File: config.mk
export PLATFORM = asap7
export DESIGN_NAME = sp_mem_arbiter
export DESIGN_NICKNAME = d
export VERILOG_FILES = /design/src/rtl/sp_mem_arbiter.sv
export SDC_FILE = /design/constraint.sdc
export NUM_CORES = 1
export LEC_CHECK = 0
export ABC_CLOCK_PERIOD_IN_PS = 325
export BUFFER_PORTS_ARGS = -buffer_cell BUFx4_ASAP7_75t_R
export CORE_UTILIZATION = 35
export CORNER = WC
export CTS_CLUSTER_SIZE = 20
export DETAILED_ROUTE_END_ITERATION = 10
export GPL_TIMING_DRIVEN = 0
export PLACE_DENSITY = 0.8
export SYNTH_ARGS = -nofsm -noshare
export SYNTH_HDL_FRONTEND = slang
export SYNTH_SLANG_ARGS = --single-unit
File: constraint.sdc
# times in ps, capacitances in fF
create_clock -name clk -period 325 [get_ports clk]
set_input_delay 16.25 -clock clk [delete_from_list [all_inputs] [get_ports clk]]
set_output_delay 16.25 -clock clk [all_outputs]
set_load 0.5 [all_outputs]
File: src/rtl/sp_mem_arbiter.sv
// rtl/sp_mem_arbiter.sv - round-robin arbiter sharing one single-port SRAM, with read tagging and sleep control
module sp_mem_arbiter #(
    parameter int DATA_L     = 32,
    parameter int ADDR_L     = 10,
    parameter int RD_LATENCY = 1,
    parameter int N_REQ      = 2,
    parameter int IDLE_TH    = 16,
    parameter int WAKE_CYC   = 2
) (
    input  logic                      clk,
    input  logic                      rst,
    input  logic [N_REQ-1:0]          req_vld,
    input  logic [N_REQ-1:0]          req_wr,
    input  logic [N_REQ*ADDR_L-1:0]   req_addr,
    input  logic [N_REQ*DATA_L-1:0]   req_wdata,
    output logic [N_REQ-1:0]          req_rdy,
    output logic                      rsp_vld,
    output logic [$clog2(N_REQ)-1:0]  rsp_id,
    output logic [DATA_L-1:0]         rsp_data,
    output logic                      mem_ch_en,
    output logic                      mem_wr_en,
    output logic [ADDR_L-1:0]         mem_addr,
    output logic [DATA_L-1:0]         mem_wr_data,
    input  logic [DATA_L-1:0]         mem_rd_data,
    output logic                      mem_slp,
    output logic                      mem_sd
);
    localparam int IW   = $clog2(N_REQ);
    localparam int CMAX = (IDLE_TH > WAKE_CYC) ? IDLE_TH : WAKE_CYC;
    localparam int CW   = $clog2(CMAX + 1);

    typedef enum logic [1:0] {ST_ACTIVE, ST_SLEEP, ST_WAKE} state_t;

    state_t               state, state_n;
    logic [IW-1:0]        ptr;
    logic [CW-1:0]        cnt, cnt_n;
    logic                 slp_q, slp_n;
    logic                 rst_q;
    logic [RD_LATENCY-1:0] tag_vld;
    logic [IW-1:0]        tag_id [RD_LATENCY];
    logic                 found;
    logic [IW-1:0]        gnt;
    logic                 grant;
    logic                 busy;

    // Rotating priority search starting at the round-robin pointer.
    always_comb begin
        found = 1'b0;
        gnt   = '0;
        for (int k = 0; k < N_REQ; k++) begin
            if (!found && req_vld[IW'((int'(ptr) + k) % N_REQ)]) begin
                found = 1'b1;
                gnt   = IW'((int'(ptr) + k) % N_REQ);
            end
        end
    end

    // No grants during reset or the first cycle after it.
    assign grant = (state == ST_ACTIVE) && !rst && !rst_q && found;
    assign busy  = (|req_vld) || (|tag_vld);

    // The shared counter tracks idle cycles in ACTIVE and wake cycles in WAKE.
    always_comb begin
        state_n = state;
        cnt_n   = cnt;
        slp_n   = slp_q;
        case (state)
            ST_ACTIVE: begin
                if (busy) begin
                    cnt_n = '0;
                end else begin
                    if (cnt != CW'(CMAX)) cnt_n = cnt + 1'b1;
                    if (IDLE_TH > 0 && cnt == CW'(IDLE_TH - 1)) begin
                        state_n = ST_SLEEP;
                        slp_n   = 1'b1;
                        cnt_n   = '0;
                    end
                end
            end
            ST_SLEEP: begin
                if (|req_vld) begin
                    state_n = ST_WAKE;
                    slp_n   = 1'b0;
                    cnt_n   = '0;
                end
            end
            ST_WAKE: begin
                if (cnt == CW'(WAKE_CYC - 1)) begin
                    state_n = ST_ACTIVE;
                    cnt_n   = '0;
                end else begin
                    cnt_n = cnt + 1'b1;
                end
            end
            default: state_n = ST_ACTIVE;
        endcase
    end

    always_comb begin
        req_rdy = '0;
        if (grant) req_rdy[gnt] = 1'b1;
    end

    assign mem_ch_en   = grant;
    assign mem_wr_en   = grant && req_wr[gnt];
    assign mem_addr    = grant ? req_addr[int'(gnt)*ADDR_L +: ADDR_L] : '0;
    assign mem_wr_data = grant ? req_wdata[int'(gnt)*DATA_L +: DATA_L] : '0;
    assign rsp_vld     = tag_vld[RD_LATENCY-1] && !rst;
    assign rsp_id      = rsp_vld ? tag_id[RD_LATENCY-1] : '0;
    assign rsp_data    = mem_rd_data;
    assign mem_slp     = slp_q && !rst;
    assign mem_sd      = 1'b0;

    always_ff @(posedge clk) begin
        if (rst) begin
            state   <= ST_ACTIVE;
            ptr     <= '0;
            cnt     <= '0;
            slp_q   <= 1'b0;
            rst_q   <= 1'b1;
            tag_vld <= '0;
            for (int i = 0; i < RD_LATENCY; i++) tag_id[i] <= '0;
        end else begin
            state <= state_n;
            cnt   <= cnt_n;
            slp_q <= slp_n;
            rst_q <= 1'b0;
            if (grant) ptr <= (int'(gnt) == N_REQ - 1) ? '0 : gnt + 1'b1;
            tag_vld[0] <= grant && !req_wr[gnt];
            tag_id[0]  <= gnt;
            for (int i = 1; i < RD_LATENCY; i++) begin
                tag_vld[i] <= tag_vld[i-1];
                tag_id[i]  <= tag_id[i-1];
            end
        end
    end
endmodule

File: asap7_excerpts/config.mk
# Excerpt of asap7/config.mk
# A value set with ?= is a default, which the design's own settings replace.
export DONT_USE_CELLS          = *x1p*_ASAP7* *xp*_ASAP7*
export DONT_USE_CELLS          += SDF* ICG*
export IO_PLACER_H             ?= M4
export IO_PLACER_V             ?= M5
export MIN_ROUTING_LAYER       ?= M2
export MIN_CLK_ROUTING_LAYER   ?= M4
export MAX_ROUTING_LAYER       ?= M7
File: asap7_excerpts/tech.lef
# Excerpt of asap7/lef/asap7_tech_1x_201209.lef
LAYER M1
  TYPE ROUTING ;
  DIRECTION VERTICAL ;
  PITCH 0.036 ;
  WIDTH 0.018 ;
END M1
LAYER M2
  TYPE ROUTING ;
  DIRECTION HORIZONTAL ;
  WIDTH 0.018 ;
  PITCH 0.045 0.036 ;
END M2
LAYER M3
  TYPE ROUTING ;
  DIRECTION VERTICAL ;
  PITCH 0.036 ;
  WIDTH 0.018 ;
END M3
LAYER M4
  TYPE ROUTING ;
  DIRECTION HORIZONTAL ;
  PITCH 0.048 ;
  WIDTH 0.024 ;
END M4
LAYER M5
  TYPE ROUTING ;
  DIRECTION VERTICAL ;
  PITCH 0.048 ;
  WIDTH 0.024 ;
END M5
LAYER M6
  TYPE ROUTING ;
  DIRECTION HORIZONTAL ;
  PITCH 0.064 ;
  WIDTH 0.032 ;
END M6
LAYER M7
  TYPE ROUTING ;
  DIRECTION VERTICAL ;
  PITCH 0.064 ;
  WIDTH 0.032 ;
  TYPE ROUTING ;
  DIRECTION VERTICAL ;
END M7
# Excerpt of asap7/lef/asap7sc7p5t_28_R_1x_220121a.lef
SITE asap7sc7p5t
  CLASS CORE ;
  SIZE 0.054 BY 0.270 ;
END asap7sc7p5t
File: asap7_excerpts/setRC.tcl
# Excerpt of asap7/setRC.tcl
# Resistance in kohm and capacitance in fF, per um of wire. Final timing uses extracted values instead.
set_layer_rc -layer M2 -resistance 4.62311E-02 -capacitance 1.84542E-01
set_layer_rc -layer M3 -resistance 3.63251E-02 -capacitance 1.53955E-01
set_layer_rc -layer M4 -resistance 2.03083E-02 -capacitance 1.89434E-01
set_layer_rc -layer M5 -resistance 1.93005E-02 -capacitance 1.71593E-01
set_layer_rc -layer M6 -resistance 1.18619E-02 -capacitance 1.76146E-01
set_layer_rc -layer M7 -resistance 1.25311E-02 -capacitance 1.47030E-01
set_wire_rc -signal -resistance 3.23151E-02 -capacitance 1.73323E-01
set_wire_rc -clock -resistance 5.13971E-02 -capacitance 1.44549E-01
File: asap7_excerpts/cells.lib
/* An excerpt, not the whole library; the values are those that the flow read. It holds, for a
   selection of cell families, the type with the most instances after synthesis of run 1. It also
   covers part of the worst setup path after layout of run 1. Delay tables are given for some arcs
   of that path. Further tables are examples, with their first few index points only. All files have
   the units and conditions of the first. Other cells, attributes and tables are omitted. */
/* asap7/lib/NLDM/asap7sc7p5t_AO_RVT_SS_nldm_211120.lib.gz */
library (asap7sc7p5t_AO_RVT_SS_nldm_211120) {
  delay_model : table_lookup;
  capacitive_load_unit (1,ff);
  leakage_power_unit : "1pW";
  time_unit : "1ps";
  voltage_unit : "1V";
  input_threshold_pct_fall : 50;
  input_threshold_pct_rise : 50;
  nom_temperature : 100;
  nom_voltage : 0.63;
  output_threshold_pct_fall : 50;
  output_threshold_pct_rise : 50;
  slew_lower_threshold_pct_fall : 10;
  slew_lower_threshold_pct_rise : 10;
  slew_upper_threshold_pct_fall : 90;
  slew_upper_threshold_pct_rise : 90;
  operating_conditions (PVT_0P63V_100C) {
    process : 1;
    temperature : 100;
    voltage : 0.63;
  }
  cell (AO21x1_ASAP7_75t_R) {
    area : 0.08748;
    leakage_power () {
      value : 1595.57;
    }
    pin (Y) {
      direction : output;
      function : "(A1 * A2) + (B)";
    }
    pin (A1) {
      direction : input;
      capacitance : 0.514506;
      rise_capacitance : 0.514506;
      fall_capacitance : 0.50706;
    }
    pin (A2) {
      direction : input;
      capacitance : 0.528252;
      rise_capacitance : 0.528014;
      fall_capacitance : 0.528252;
    }
    pin (B) {
      direction : input;
      capacitance : 0.529141;
      rise_capacitance : 0.525341;
      fall_capacitance : 0.529141;
    }
  }
}
/* asap7/lib/NLDM/asap7sc7p5t_INVBUF_RVT_SS_nldm_220122.lib.gz */
library (asap7sc7p5t_INVBUF_RVT_SS_nldm_211120) {
  lu_table_template (delay_template_7x7_x1) {
    variable_1 : input_net_transition;
    variable_2 : total_output_net_capacitance;
  }
  cell (BUFx2_ASAP7_75t_R) {
    area : 0.0729;
    leakage_power () {
      value : 1885.9;
    }
    pin (Y) {
      direction : output;
      function : "A";
    }
    pin (A) {
      direction : input;
      capacitance : 0.5065;
      rise_capacitance : 0.5065;
      fall_capacitance : 0.506375;
    }
  }
  cell (BUFx3_ASAP7_75t_R) {
    area : 0.08748;
    pin (Y) {
      direction : output;
      function : "A";
      timing () {
        related_pin : "A";
        timing_sense : positive_unate;
        timing_type : combinational;
        cell_rise (delay_template_7x7_x1) {
          index_1 ("5, 10, 20, 40, 80, 160, 320");
          index_2 ("1.44, 2.88, 5.76, 11.52, 23.04, 46.08, 92.16");
          values ( \
            "21.6123, 25.3873, 32.0785, 44.7256, 69.5331, 118.873, 217.384", \
            "23.3848, 27.1437, 33.8478, 46.5008, 71.3093, 120.657, 219.173", \
            "27.1431, 30.8771, 37.5719, 50.2205, 75.0318, 124.384, 222.905", \
            "33.8486, 37.6256, 44.2903, 56.9299, 81.7746, 131.14, 229.669", \
            "43.5504, 47.4832, 54.324, 67.0602, 91.8163, 141.166, 239.709", \
            "57.0291, 61.3566, 68.4197, 81.1013, 105.991, 155.123, 253.688", \
            "75.1665, 80.082, 87.7301, 100.672, 125.284, 174.562, 273.628" \
          );
        }
      }
    }
    pin (A) {
      direction : input;
      capacitance : 0.587707;
      rise_capacitance : 0.587656;
      fall_capacitance : 0.587707;
    }
  }
  cell (INVx1_ASAP7_75t_R) {
    area : 0.04374;
    leakage_power () {
      value : 707.158;
    }
    pin (Y) {
      direction : output;
      function : "!A";
    }
    pin (A) {
      direction : input;
      capacitance : 0.578766;
      rise_capacitance : 0.578766;
      fall_capacitance : 0.578112;
    }
  }
}
/* asap7/lib/NLDM/asap7sc7p5t_SEQ_RVT_SS_nldm_220123.lib */
library (asap7sc7p5t_SEQ_RVT_SS_nldm_220123) {
  lu_table_template (delay_template_7x7) {
    variable_1 : input_net_transition;
    variable_2 : total_output_net_capacitance;
  }
  cell (DFFHQNx1_ASAP7_75t_R) {
    area : 0.2916;
    pin (QN) {
      direction : output;
      function : "IQN";
      timing () {
        related_pin : "CLK";
        timing_sense : non_unate;
        timing_type : rising_edge;
        cell_rise (delay_template_7x7) {
          index_1 ("5, 10, 20, 40, 80, 160, 320");
          index_2 ("0.72, 1.44, 2.88, 5.76, 11.52, 23.04, 46.08");
          values ( \
            "68.8935, 76.5347, 89.0468, 110.158, 148.157, 222.098, 369.315", \
            "70.7005, 78.3365, 90.8545, 111.962, 149.964, 223.905, 371.122", \
            "74.3807, 82.0118, 94.5251, 115.641, 153.635, 227.579, 374.803", \
            "81.1795, 88.81, 101.323, 122.435, 160.434, 234.392, 381.591", \
            "91.51, 99.1698, 111.686, 132.8, 170.79, 244.732, 391.961", \
            "106.218, 113.873, 126.389, 147.51, 185.513, 259.439, 406.666", \
            "126.752, 134.408, 146.944, 168.06, 206.058, 280.033, 427.459" \
          );
        }
      }
    }
    pin (CLK) {
      direction : input;
      capacitance : 0.446638;
      rise_capacitance : 0.446567;
      fall_capacitance : 0.446638;
    }
    pin (D) {
      direction : input;
      capacitance : 0.524726;
      rise_capacitance : 0.524726;
      fall_capacitance : 0.518657;
    }
    ff (IQN,IQNN) {
      clocked_on : "CLK";
      next_state : "!D";
    }
  }
}
/* asap7/lib/NLDM/asap7sc7p5t_SIMPLE_RVT_SS_nldm_211120.lib.gz */
library (asap7sc7p5t_SIMPLE_RVT_SS_nldm_211120) {
  lu_table_template (delay_template_7x7_x1) {
    variable_1 : input_net_transition;
    variable_2 : total_output_net_capacitance;
  }
  power_lut_template (power_template_7x7_x1) {
    variable_1 : input_transition_time;
    variable_2 : total_output_net_capacitance;
  }
  cell (AND2x2_ASAP7_75t_R) {
    area : 0.08748;
    leakage_power () {
      value : 2258.46;
    }
    pin (Y) {
      direction : output;
      function : "(A * B)";
      timing () {
        related_pin : "A";
        timing_sense : positive_unate;
        timing_type : combinational;
        cell_rise (delay_template_7x7_x1) {
          index_1 ("5, 10, 20, 40, 80, 160, 320");
          index_2 ("1.44, 2.88, 5.76, 11.52, 23.04, 46.08, 92.16");
          values ( \
            "28.3316, 34.0124, 44.018, 62.8871, 99.9702, 173.82, 321.398", \
            "29.7593, 35.4373, 45.4499, 64.3206, 101.411, 175.287, 322.839", \
            "32.3821, 38.0424, 48.0519, 66.9258, 104.02, 177.899, 325.455", \
            "37.2507, 42.8406, 52.8431, 71.8235, 108.918, 182.801, 330.359", \
            "44.7784, 50.621, 60.8046, 79.8156, 116.901, 190.783, 338.347", \
            "55.4536, 61.563, 71.9783, 91.0546, 128.687, 202.33, 349.725", \
            "69.5772, 76.2501, 87.1494, 106.332, 143.554, 217.55, 365.145" \
          );
        }
      }
      internal_power () {
        related_pin : "B";
        rise_power (power_template_7x7_x1) {
          index_1 ("5, 10");
          index_2 ("1.44, 2.88");
          values ( \
            "0.138848, 0.144898", \
            "0.13715, 0.142799" \
          );
        }
      }
    }
    pin (A) {
      direction : input;
      capacitance : 0.447496;
      rise_capacitance : 0.447496;
      fall_capacitance : 0.437154;
    }
    pin (B) {
      direction : input;
      capacitance : 0.490388;
      rise_capacitance : 0.489888;
      fall_capacitance : 0.490388;
    }
  }
}
======== The excerpt's cells in the synthesized netlist of run 1 ========
cells by type
  cell              count  total area (um^2)
  AND2x2            53     4.636
  BUFx2             50     3.645
  AO21x1            45     3.937
  INVx1             14     0.612
  DFFHQNx1          12     3.499
  BUFx3             2      0.175
  other types (20)  91     8.792
  all cells         267    25.296

======== Slew, load and delay along the final worst setup path of run 1 ========
Loads are pin plus wire capacitance. Wire resistance can move a delay away from a plain table lookup.
launch
  kind .................................... register to output
  clock arrival at the launching flip-flop .. 61.6 ps
arcs
  cell      arc        transitions   wire delay to the input (ps)  input transition (ps)  output load (fF)  cell delay (ps)
  DFFHQNx1  CLK to QN  rise to rise  0.0                           38.6                   1.18              85.6
  BUFx6f    A to Y     rise to rise  0.1                           34.7                   3.93              32.1
  AND5x2    A to Y     rise to rise  0.5                           16.5                   3.32              55.0
  BUFx6f    A to Y     rise to rise  0.4                           38.8                   8.07              38.4
  BUFx3     A to Y     rise to rise  0.8                           26.6                   3.33              34.0
  AND2x2    A to Y     rise to rise  0.4                           22.7                   0.75              30.3
  BUFx4     A to Y     rise to rise  0.1                           13.6                   0.90              32.4
at the end point
  arrival ................................. 371.8 ps
  required time ........................... 308.8 ps
  slack ................................... -63.1 ps

==> out/qor_table.md, run 1 <==
| Parameter | This run |
|---|---|
| Area of all sequential standard cells | 3.50 µm² |
| Crit path max fanout | 6 |
| Critical path endpoint category | primary output |
| RR Endpoint | cnt[2]$_SDFFE_PP0P_ |
| Worst Hold End | state[0]$_SDFFE_PP0P_ |
| Non-filler cells in the finished layout | 532 |
| Total clock buffers created by CTS | 3 |
| Mean post-synth cell area | 0.0947 µm² |
| Number of storage elements in the synthesis netlist | 12 |
| Share of post-route cells with drive strength above 1 | 69.6% |
| Required time at the endpoint of the critical path | 309 ps |
| Deepest level of the CTS H-tree | 1 |
| Power per unit of standard cell area | 2800 nW/µm² |
| Via count of the first global-routing pass | 3,182 |
| Violation count after the first detailed-route iteration | 35 |
| Distinct cell type count of the synthesized netlist | 26 |
| Initial cell density of the core | 35.9% |
| Sequential element share of the synthesized area | 13.8% |
| Remaining global-route overflow | 0 |
| Syn Nets | 389 |
| Startpoint of the worst hold path | req_vld[1] |
| Overall die height | 10.5 µm |
| Yosys warns | 1 |
| Wire length after detailed routing | 938 µm |
| Die width | 10.5 µm |
| Footprint of the multi-input gates | 17.8 µm² |
| Reg2reg start | state[0]$_SDFFE_PP0P_ |
| Accumulated negative setup slack | -2848 ps |
| Relative slew slack | 72.8% |
| Cell leakage power | 890 nW |
| Placer's final routability congestion estimate | 0.558 |
| Maximum number of pins on one net before global-route repair | 11 |
| Final setup margin | -63.1 ps |
| Routed vias | 3,132 |
| Netlist Area Pre-Place | 25.3 µm² |
| CP startpoint kind | flip-flop |
| Top-Level Pins | 204 |
| Maximum clock path buffer count | 2 |
| Worst IR drop on VDD | 0.000974 V |
| Final Setup Violations | 51 |
| Standard cell area after detailed placement | 44.4 µm² |
| Total global routing track utilization | 10.0% |
| Failing checks | setup timing |
| Clock tree from TritonCTS | built |
| Number of design rule violations left after detail routing | 0 |
| Final layout net count | 593 |
| Post-DRT Antenna Nets | 0 |
| Status | finished with violations |
| Final Instance Area | 49.3 µm² |
| Layout Skew | 4.03 ps |
| Clock edge transition at the registers on the reported setup and hold paths | 39 ps |
| Worst setup path category | reg -> out |
| Worst hold path depth | 4 |
| MaxCap Viol Count | 0 |
| Global-route wire length before repair | 1450 µm |
| Tightest Pin Transition | 87.0 ps |
| Max-slew violations | 0 |
| Cell depth of the worst flop-to-flop path | 7 |
| Layout overhead on the synthesized area | 94.7% |
| Setup repair after global routing missed its margin | yes |
| Cells after synthesis | 267 |
| Clk Latency, worst-skew pair | 62 ps |
| Share of the clock period used by the worst path | 119% |
| # rows | 31 |
| HPWL after detailed placement | 763 µm |
| Number of endpoints with negative hold slack in the final report | 0 |
| I/O Buffers | 169 |
| Die outline area | 110 µm² |
| Standard cell core area | 70.5 µm² |
| Number of antenna diodes | 0 |
| Placed insts | 498 |
| Final period demand of the worst path | 388 ps |
| Average via count per standard cell | 5.89 |
| Final routed wire length divided by cell count | 1.76 µm |
| Fillers | 407 |
| Type of the worst min-delay path | in -> reg |
| Root Buffer Master | BUFx2_ASAP7_75t_R |
| Highest achievable clock rate | 2580 MHz |
| Arrival time of data at the critical path endpoint | 372 ps |
| Clk sink count | 12 |
| DRT Pass-1 Iters | 4 |
| Worst R2R Setup Slack | -51 ps |
routing by layer:
metal / global-route usage (%) / routed length, µm / part of all wire [%]
M7: 0 / 0 / 0
M6: 0 / 0 / 0
M5: 6.96 / 122 / 13
M4: 6.58 / 154 / 16
M3: 17.7 / 364 / 39
M2: 18.5 / 296 / 32
power by group:
part | total (W) | internal [W] | switching (W)
combinational | 0.0000782 | 0.0000550 | 0.0000223
clock | 0.0000243 | 0.0000117 | 0.0000126
sequential | 0.0000353 | 0.0000348 | 0.000000485
placed cells by master (no fill, tap or decap):
cell,synthesis,routed
BUFx6f_ASAP7_75t_R,1,16
BUFx4f_ASAP7_75t_R,1,3
AOI21x1_ASAP7_75t_R,1,1
BUFx12f_ASAP7_75t_R,0,2
INVx1_ASAP7_75t_R,14,10
OA21x2_ASAP7_75t_R,5,5
DFFHQNx1_ASAP7_75t_R,12,12
OR5x1_ASAP7_75t_R,1,1
INVx2_ASAP7_75t_R,0,3
AOI22x1_ASAP7_75t_R,1,1
OAI21x1_ASAP7_75t_R,1,1
OR4x1_ASAP7_75t_R,3,3
BUFx2_ASAP7_75t_R,50,58
AND2x4_ASAP7_75t_R,0,6
NOR2x1_ASAP7_75t_R,11,11
AO21x1_ASAP7_75t_R,45,45
BUFx3_ASAP7_75t_R,2,14
OA22x2_ASAP7_75t_R,1,1
NAND2x1_ASAP7_75t_R,2,1
AOI211x1_ASAP7_75t_R,1,1
AND2x2_ASAP7_75t_R,53,47
AND3x1_ASAP7_75t_R,47,47
INVx3_ASAP7_75t_R,0,1
AO221x1_ASAP7_75t_R,3,3
AND5x1_ASAP7_75t_R,3,1
MAJx2_ASAP7_75t_R,1,1
OA211x2_ASAP7_75t_R,2,2
AO21x2_ASAP7_75t_R,1,1
NAND2x2_ASAP7_75t_R,0,1
OR3x1_ASAP7_75t_R,4,4
AND5x2_ASAP7_75t_R,0,2
BUFx4_ASAP7_75t_R,0,164
TIELOx1_ASAP7_75t_R,1,1
how the worst max path moves through the flow:
stage	end	startpoint	cells past startpoint
detailed placement	mem_addr[1]	ptr$_SDFFE_PP0P_	6
CTS	mem_wr_data[26]	ptr$_SDFFE_PP0P_	6
floorplan	cnt[2]$_SDFFE_PP0P_	cnt[2]$_SDFFE_PP0P_	5
global placement	mem_addr[1]	ptr$_SDFFE_PP0P_	6
global route	mem_addr[6]	ptr$_SDFFE_PP0P_	6
finish	mem_wr_data[31]	state[0]$_SDFFE_PP0P_	6
through the flow:
step	total power (W)	utilization [%]	setup WS (ps)	hold slack, ps
after global routing	0.000142	69.9	-75.8	16.0
after global placement	0.000108	62.9	-67.4	40.7
after CTS	0.000136	67.3	-60.6	10.9
final	0.000138	69.9	-63.1	12.3
after floorplan	0.0000675	-	-26.9	0.228
after detailed placement	0.000108	62.9	-64.2	40.9
registers in the layout, summed over array words and instances (netlist names):
name,count
slp_q,1
tag_id,1
state,2
cnt,5
rst_q,1
tag_vld,1
ptr,1
kinds of logic (layout without fill, tap and decap cells):
logic type	Yosys count	after routing	synth area share (%)
buf+inv	68	271	18.6
flops	12	12	13.8
compound gates	61	61	23.4
fa+ha+maj	1	1	0.519
other cells	1	1	0.173
simple gates	124	124	43.5
repair_timing:
item                                    CTS  global route
hold endpoints to repair                  1             0
resized for setup                        49            22
setup buffers                            11            16
endpoints found under the setup margin   52            52
cloned                                    1             1
pin swaps                                 4             3
hold buffers                              2             0
cell type report:
class / count / area share, %
tap: 62 / 3.67
clock buffer: 4 / 0.681
inverter: 14 / 1.39
timing repair buffer: 200 / 41.3
tie: 1 / 0.0888
sequential: 12 / 7.10
buffer: 53 / 9.59
multi-input combinational: 186 / 36.2
synth_stat cells, drive strengths merged:
master,count,area [µm²]
TIELO,1,0.0437
OAI21,1,0.117
NOR2,11,0.962
OA211,2,0.233
AO21,46,4.04
AND5,3,0.350
NAND2,2,0.175
OA21,5,0.510
BUF,54,4.08
INV,14,0.612
MAJ,1,0.131
AND3,47,4.11
OR5,1,0.117
AOI211,1,0.175
AND2,53,4.64
OA22,1,0.146
OR4,3,0.306
DFFHQN,12,3.50
AO221,3,0.437
AOI22,1,0.146
AOI21,1,0.117
OR3,4,0.350
worst max-delay path, stage by stage (launching register included):
cell and delay [ps]:
DFFHQNx1_ASAP7_75t_R 86, BUFx6f_ASAP7_75t_R 32, AND5x2_ASAP7_75t_R 55, BUFx6f_ASAP7_75t_R 38, BUFx3_ASAP7_75t_R 34, AND2x2_ASAP7_75t_R 30, BUFx4_ASAP7_75t_R 32
No activity file was read; power rests on OpenSTA's default activity.
==> run 2: changes to the inputs <==
- CORE_ASPECT_RATIO: default -> 1.25
==> out/qor_table.md, run 2 (synthesis results as in run 1) <==
| Parameter | This run | Delta |
|---|---|---|
| Cell-by-cell listing of the critical path | INVx3 > NAND2x2 > BUFx3 > AO21x1 > AND2x2 > BUFx4 |  |
| Final setup margin | -63.8 ps | -0.752 ps |
| Reg2reg start | state[0]$_SDFFE_PP0P_ |  |
| Status | finished with violations |  |
| Routed vias | 3,092 | -1.3% |
| Leading cell types in the layout, fill and taps excluded | 168 x BUFx4_ASAP7_75t_R, 51 x BUFx2_ASAP7_75t_R, 48 x AND2x2_ASAP7_75t_R, 47 x AND3x1_ASAP7_75t_R, 45 x AO21x1_ASAP7_75t_R |  |
| Final routed wire length divided by cell count | 1.72 µm | -2.2% |
| Top Registers | cnt: 5 flops, state: 2 flops |  |
| Arrival time of data at the critical path endpoint | 373 ps | about the same |
| Number of flip-flops in the largest register | 5 | unchanged |
| Setup repair after global routing missed its margin | yes |  |
| Remaining global-route overflow | 0 | unchanged |
| Accumulated negative setup slack | -2915 ps | -67.5 ps |
| Clock edge transition at the registers on the reported setup and hold paths | 39 ps | about the same |
| DRT Pass-1 Iters | 4 | unchanged |
| Placer's final routability congestion estimate | 0.557 | about the same |
| Relative slew slack | 71.5% | -1.3 points |
| Maximum number of pins on one net before global-route repair | 11 | unchanged |
| Total clock buffers created by CTS | 3 | unchanged |
| I/O Buffers | 169 | unchanged |
| Tightest Pin Transition | 91.3 ps | +4.24 ps |
| Via count of the first global-routing pass | 3,148 | -1.1% |
| Clk Latency, worst-skew pair | 63 ps | about the same |
| Worst hold path depth | 4 | unchanged |
| Standard cell core area | 69.4 µm² | -1.6% |
| Clock tree from TritonCTS | built |  |
| Layout Skew | 5.44 ps | +1.41 ps |
| Number of antenna diodes | 0 | unchanged |
| Max-slew violations | 0 | unchanged |
| Critical path launch point | ptr$_SDFFE_PP0P_ |  |
| Share of post-route cells with drive strength above 1 | 69.0% | -0.53 points |
| Final Util | 69.7% | -0.10 points |
| Worst Hold End | state[0]$_SDFFE_PP0P_ |  |
| Final Setup Violations | 52 | +2.0% |
| Failing checks | setup timing |  |
| Most common library cell in the layout ignoring fill and taps | BUFx4_ASAP7_75t_R |  |
| Root Buffer Master | BUFx2_ASAP7_75t_R |  |
| Worst-path cell with the longest stage delay | DFFHQNx1_ASAP7_75t_R |  |
| Worst setup path category | reg -> out |  |
| Final layout net count | 585 | -1.3% |
| Most flop-heavy register | cnt |  |
| Die outline area | 110 µm² | +0.18% |
| Total global routing track utilization | 9.99% | -0.022 points |
| Crit path max fanout | 10 | +4 |
| Deepest level of the CTS H-tree | 1 | unchanged |
| Average via count per standard cell | 5.83 | -0.90% |
| Die width | 9.60 µm | -8.6% |
| CP startpoint kind | flip-flop |  |
| Clk sink count | 12 | unchanged |
| Final Hold Slack | 18.8 ps | +6.46 ps |
| Top-Level Pins | 204 | unchanged |
| Delay of the slowest critical-path stage | 100 ps | +14 ps |
| Violation count after the first detailed-route iteration | 51 | +46% |
| Share of the clock period used by the worst path | 120% | +0.23 points |
| Highest achievable clock rate | 2570 MHz | -0.19% |
| Power per unit of standard cell area | 2780 nW/µm² | -0.64% |
| Overall die height | 11.5 µm | +9.6% |
| HPWL after detailed placement | 764 µm | +0.14% |
| Final period demand of the worst path | 389 ps | +0.752 ps |
| Startpoint of the worst hold path | req_vld[1] |  |
| Number of endpoints with negative hold slack in the final report | 0 | unchanged |
| Maximum clock path buffer count | 2 | unchanged |
| Cell leakage power | 854 nW | -4.0% |
| Type of the worst min-delay path | in -> reg |  |
| Layout overhead on the synthesized area | 91.4% |  |
| Critical path endpoint category | primary output |  |
| Worst IR drop on VDD | 0.000808 V | -17% |
| Worst R2R Setup Slack | -53 ps | -3 ps |
| Cell depth of the worst flop-to-flop path | 7 | unchanged |
| MaxCap Viol Count | 0 | unchanged |
| Number of design rule violations left after detail routing | 0 | unchanged |
| # rows | 34 | +9.7% |
| Post-layout total power | 0.000135 W | -2.3% |
| Post-DRT Antenna Nets | 0 | unchanged |
| Global-route wire length before repair | 1420 µm | -2.1% |
| Wire length after detailed routing | 914 µm | -2.6% |
| Initial cell density of the core | 36.4% | +0.57 points |
| RR Endpoint | cnt[2]$_SDFFE_PP0P_ |  |
| Required time at the endpoint of the critical path | 309 ps | about the same |
-- run 2: cell count changes in the layout (fill, tap and decap cells not counted), moves of 4 or more --
cell                change
BUFx2_ASAP7_75t_R       -7
BUFx6f_ASAP7_75t_R      -7
BUFx4_ASAP7_75t_R       +4
BUFx4f_ASAP7_75t_R      +4
-- run 2: how the worst max path moves through the flow --
| stage | endpoint | slack, ps |
|---|---|---|
| 2_1_floorplan | cnt[2]$_SDFFE_PP0P_ | -27 |
| 6_report | mem_wr_data[10] | -64 |
| 5_1_grt | mem_wr_data[11] | -76 |
| 3_5_place_dp | mem_wr_data[11] | -71 |
| 4_1_cts | mem_addr[4] | -60 |
| 3_3_place_gp | mem_wr_data[10] | -65 |
-- run 2: final cells by class --
type | count | area (µm²)
Timing Repair Buffer | 191 | 19.4
Fill cell | 384 | 21.0
Clock buffer | 4 | 0.335
Buffer | 54 | 4.64
Inverter | 14 | 0.729
Sequential cell | 12 | 3.50
Tie cell | 1 | 0.0437
Tap cell | 68 | 1.98
Multi-Input combinational cell | 186 | 17.8
-- run 2: stage by stage --
stage	cell area, µm²	setup slack, ps	std cells
6_report	48.4	-63.8	530
5_1_grt	48.4	-76.3	530
4_1_cts	47.9	-59.6	527
3_5_place_dp	44.5	-70.8	504
3_3_place_gp	44.5	-65.5	504
2_1_floorplan	25.3	-26.9	267
-- run 2: critical path, delay by kind of cell, from the launching register on --
kind	cells	cell delay [ps]
buf+inv	3	117
flops	1	100
simple gates	2	55
compound gates	1	36
-- run 2: per-layer routing --
layer  global-route usage (%)  vias to the layer above  routed length, µm
M1                          -                     1262                  -
M3                       18.6                      266                397
M7                          0                        -                  0
M5                       6.83                        0                112
M4                       7.38                      117                148
M2                       16.9                     1447                256
M6                          0                        0                  0
-- run 2: repair_timing --
item,4_1_cts,5_1_grt
resized for setup,46,10
pin swaps,14,9
hold endpoints to repair,1,0
hold buffers,2,0
setup endpoints to repair,52,53
setup buffers,17,3
-- run 2: report_power, final --
group          switching, W  total (W)  internal, W
registers       0.000000466  0.0000353    0.0000348
logic             0.0000215  0.0000753    0.0000529
clock network     0.0000123  0.0000240    0.0000117
==> run 3: changes to the inputs <==
- RECOVER_POWER: default -> 100
- TNS_END_PERCENT: default -> 5
==> out/qor_table.md, run 3 (synthesis results as in run 1) <==
| Parameter | This run | Delta |
|---|---|---|
| Reg2reg start | cnt[1]$_SDFFE_PP0P_ |  |
| Standard cell area after detailed placement | 44.5 µm² | unchanged |
| Root Buffer Master | BUFx2_ASAP7_75t_R |  |
| Critical path launch point | cnt[1]$_SDFFE_PP0P_ |  |
| Failing checks | setup timing |  |
| Final routed wire length divided by cell count | 1.80 µm | +4.4% |
| Cell-by-cell listing of the critical path | INVx1 > OR5x1 > AO21x2 > OA211x2 > AO221x1 |  |
| Startpoint of the worst hold path | req_vld[1] |  |
| Top Registers | cnt: 5 flops, state: 2 flops |  |
| Arrival time of data at the critical path endpoint | 461 ps | +88 ps |
| Cell leakage power | 920 nW | +7.6% |
| Number of antenna diodes | 0 | unchanged |
| Max-slew violations | 0 | unchanged |
| Clk Latency, worst-skew pair | 63 ps | about the same |
| Placer's final routability congestion estimate | 0.560 | +0.48% |
| DRT Pass-1 Iters | 4 | unchanged |
| Kind of cell adding the most delay to the critical path | compound AO/OA/AOI/OAI gates |  |
| MaxCap Viol Count | 0 | unchanged |
| HPWL after detailed placement | 777 µm | +1.7% |
| Layout overhead on the synthesized area | 95.3% |  |
| Total clock buffers created by CTS | 3 | unchanged |
| Relative slew slack | 70.7% | -0.77 points |
| Area of all sequential standard cells | 3.50 µm² | unchanged |
| Die outline area | 110 µm² | unchanged |
| Tightest Pin Transition | 93.7 ps | +2.45 ps |
| Worst R2R Setup Slack | -72 ps | -18 ps |
| Violation count after the first detailed-route iteration | 55 | +7.8% |
| Status | finished with violations |  |
| Pre-CTS setup slack | -65.0 ps | +5.76 ps |
| WL M4 | 163 µm | +10% |
| Final Instance Area | 49.4 µm² | +2.0% |
| Clock edge transition at the registers on the reported setup and hold paths | 39 ps | about the same |
| Number of endpoints with negative hold slack in the final report | 0 | unchanged |
| Clk sink count | 12 | unchanged |
| Layout Skew | 4.60 ps | -0.833 ps |
| Worst setup path category | reg -> reg |  |
| Global-route wire length before repair | 1410 µm | -1.1% |
| Final setup margin | -71.5 ps | -7.72 ps |
| Final Setup Violations | 52 | unchanged |
| Routed length on M2 | 261 µm | +2.0% |
| Post-DRT Antenna Nets | 0 | unchanged |
| Maximum number of pins on one net before global-route repair | 11 | unchanged |
| Critical path endpoint category | flip-flop |  |
| Clock tree from TritonCTS | built |  |
| Required time at the endpoint of the critical path | 389 ps | +80 ps |
| Type of the worst min-delay path | in -> reg |  |
| Setup repair after global routing missed its margin | yes |  |
| Standard cell core area | 69.4 µm² | unchanged |
| Via count of the first global-routing pass | 3,132 | -0.51% |
| Number of flip-flops in the largest register | 5 | unchanged |
| Worst IR drop on VDD | 0.000857 V | +6.0% |
| # rows | 34 | unchanged |
| Delay of the slowest critical-path stage | 118 ps | +18 ps |
| Average via count per standard cell | 5.93 | +1.7% |
| Maximum clock path buffer count | 2 | unchanged |
| Crit path max fanout | 7 | -3 |
| Final layout net count | 580 | -0.85% |
| I/O Buffers | 169 | unchanged |
| Power per unit of standard cell area | 2830 nW/µm² | +1.9% |
| Worst-path cell with the longest stage delay | DFFHQNx1_ASAP7_75t_R |  |
| Remaining global-route overflow | 0 | unchanged |
| Routed vias | 3,114 | +0.71% |
| Final period demand of the worst path | 397 ps | +7.72 ps |
| Most flop-heavy register | cnt |  |
| Critical path buffer and inverter count | 1 | -2 |
| Share of the clock period used by the worst path | 122% | +2.4 points |
| Fillers | 392 | +2.1% |
| Final Util | 71.2% | +1.4 points |
| Accumulated negative setup slack | -2913 ps | +2.06 ps |
| Overall die height | 11.5 µm | unchanged |
| Leading cell types in the layout, fill and taps excluded | 144 x BUFx4_ASAP7_75t_R, 51 x AND2x2_ASAP7_75t_R, 47 x AND3x1_ASAP7_75t_R, 46 x BUFx2_ASAP7_75t_R, 45 x AO21x1_ASAP7_75t_R |  |
| Share of post-route cells with drive strength above 1 | 68.3% | -0.78 points |
| Deepest level of the CTS H-tree | 1 | unchanged |
| Highest achievable clock rate | 2520 MHz | -1.9% |
| Most common library cell in the layout ignoring fill and taps | BUFx4_ASAP7_75t_R |  |
| Footprint of the multi-input gates | 17.6 µm² | -0.98% |
| Number of design rule violations left after detail routing | 0 | unchanged |
| Top-Level Pins | 204 | unchanged |
| Initial cell density of the core | 36.4% | unchanged |
| Total global routing track utilization | 9.78% | -0.21 points |
| Routed length on M3 | 398 µm | +0.25% |
| Wire length after detailed routing | 945 µm | +3.4% |
| Die width | 9.60 µm | unchanged |
| CP startpoint kind | flip-flop |  |
[run 3: changes by cell type in the layout (fill, tap and decap cells not counted)]
cell / delta
BUFx4_ASAP7_75t_R: -24
INVx1_ASAP7_75t_R: +2
BUFx12f_ASAP7_75t_R: +2
BUFx6f_ASAP7_75t_R: +30
BUFx4f_ASAP7_75t_R: -5
BUFx2_ASAP7_75t_R: -5
INVx2_ASAP7_75t_R: -1
AND2x4_ASAP7_75t_R: -3
INVx5_ASAP7_75t_R: -1
AND2x2_ASAP7_75t_R: +3
BUFx3_ASAP7_75t_R: -3
[run 3: power breakdown]
group | switching (W) | total, W | internal, W
Sequential | 0.000000485 | 0.0000353 | 0.0000348
Clock | 0.0000127 | 0.0000244 | 0.0000117
Combinational | 0.0000227 | 0.0000802 | 0.0000566
Total | 0.0000359 | 0.000140 | 0.000103
[run 3: timing repair]
action / CTS / global route
pin swaps: 4 / 3
resized for setup: 27 / 79
setup buffers: 7 / 2
hold endpoints to repair: 2 / 0
cloned: 0 / 5
hold buffers: 3 / 0
endpoints found under the setup margin: 52 / 51
[run 3: area by class of cell]
type,instances,area share [%]
inverter,14,1.33
multi-input combinational,186,35.6
timing repair buffer,186,40.7
tap,68,4.01
buffer,54,10.5
sequential,12,7.08
clock buffer,4,0.679
tie,1,0.0885
[run 3: worst register-to-register path, stage delays in order (launching register included)]
cell,delay (ps)
DFFHQNx1_ASAP7_75t_R,118
INVx1_ASAP7_75t_R,44
OR5x1_ASAP7_75t_R,78
AO21x2_ASAP7_75t_R,54
OA211x2_ASAP7_75t_R,58
AO221x1_ASAP7_75t_R,47
[run 3: metal layers]
metal	part of all wire, %	up-vias	track usage, %
M5	13	0	7.73
M1	-	1252	-
M6	0	0	0
M7	0	-	0
M2	28	1440	17.1
M4	17	120	7.07
M3	42	302	17.2
[run 3: worst paths after layout]
path,to,cells past startpoint
worst max-delay path,cnt[2]$_SDFFE_PP0P_,5
worst min register to register,slp_q$_SDFFE_PP0P_,2
worst max register to register,cnt[2]$_SDFFE_PP0P_,5
worst min-delay path,state[0]$_SDFFE_PP0P_,4
[run 3: stage by stage]
| stage | cells | hold WS [ps] | power, W |
|---|---|---|---|
| 2_1_floorplan | 267 | 0.228 | 0.0000675 |
| 3_3_place_gp | 504 | 41.1 | 0.000107 |
| 3_5_place_dp | 504 | 41.5 | 0.000108 |
| 4_1_cts | 518 | 16.0 | 0.000134 |
| 5_1_grt | 525 | 17.9 | 0.000144 |
| 6_report | 525 | 12.9 | 0.000140 |
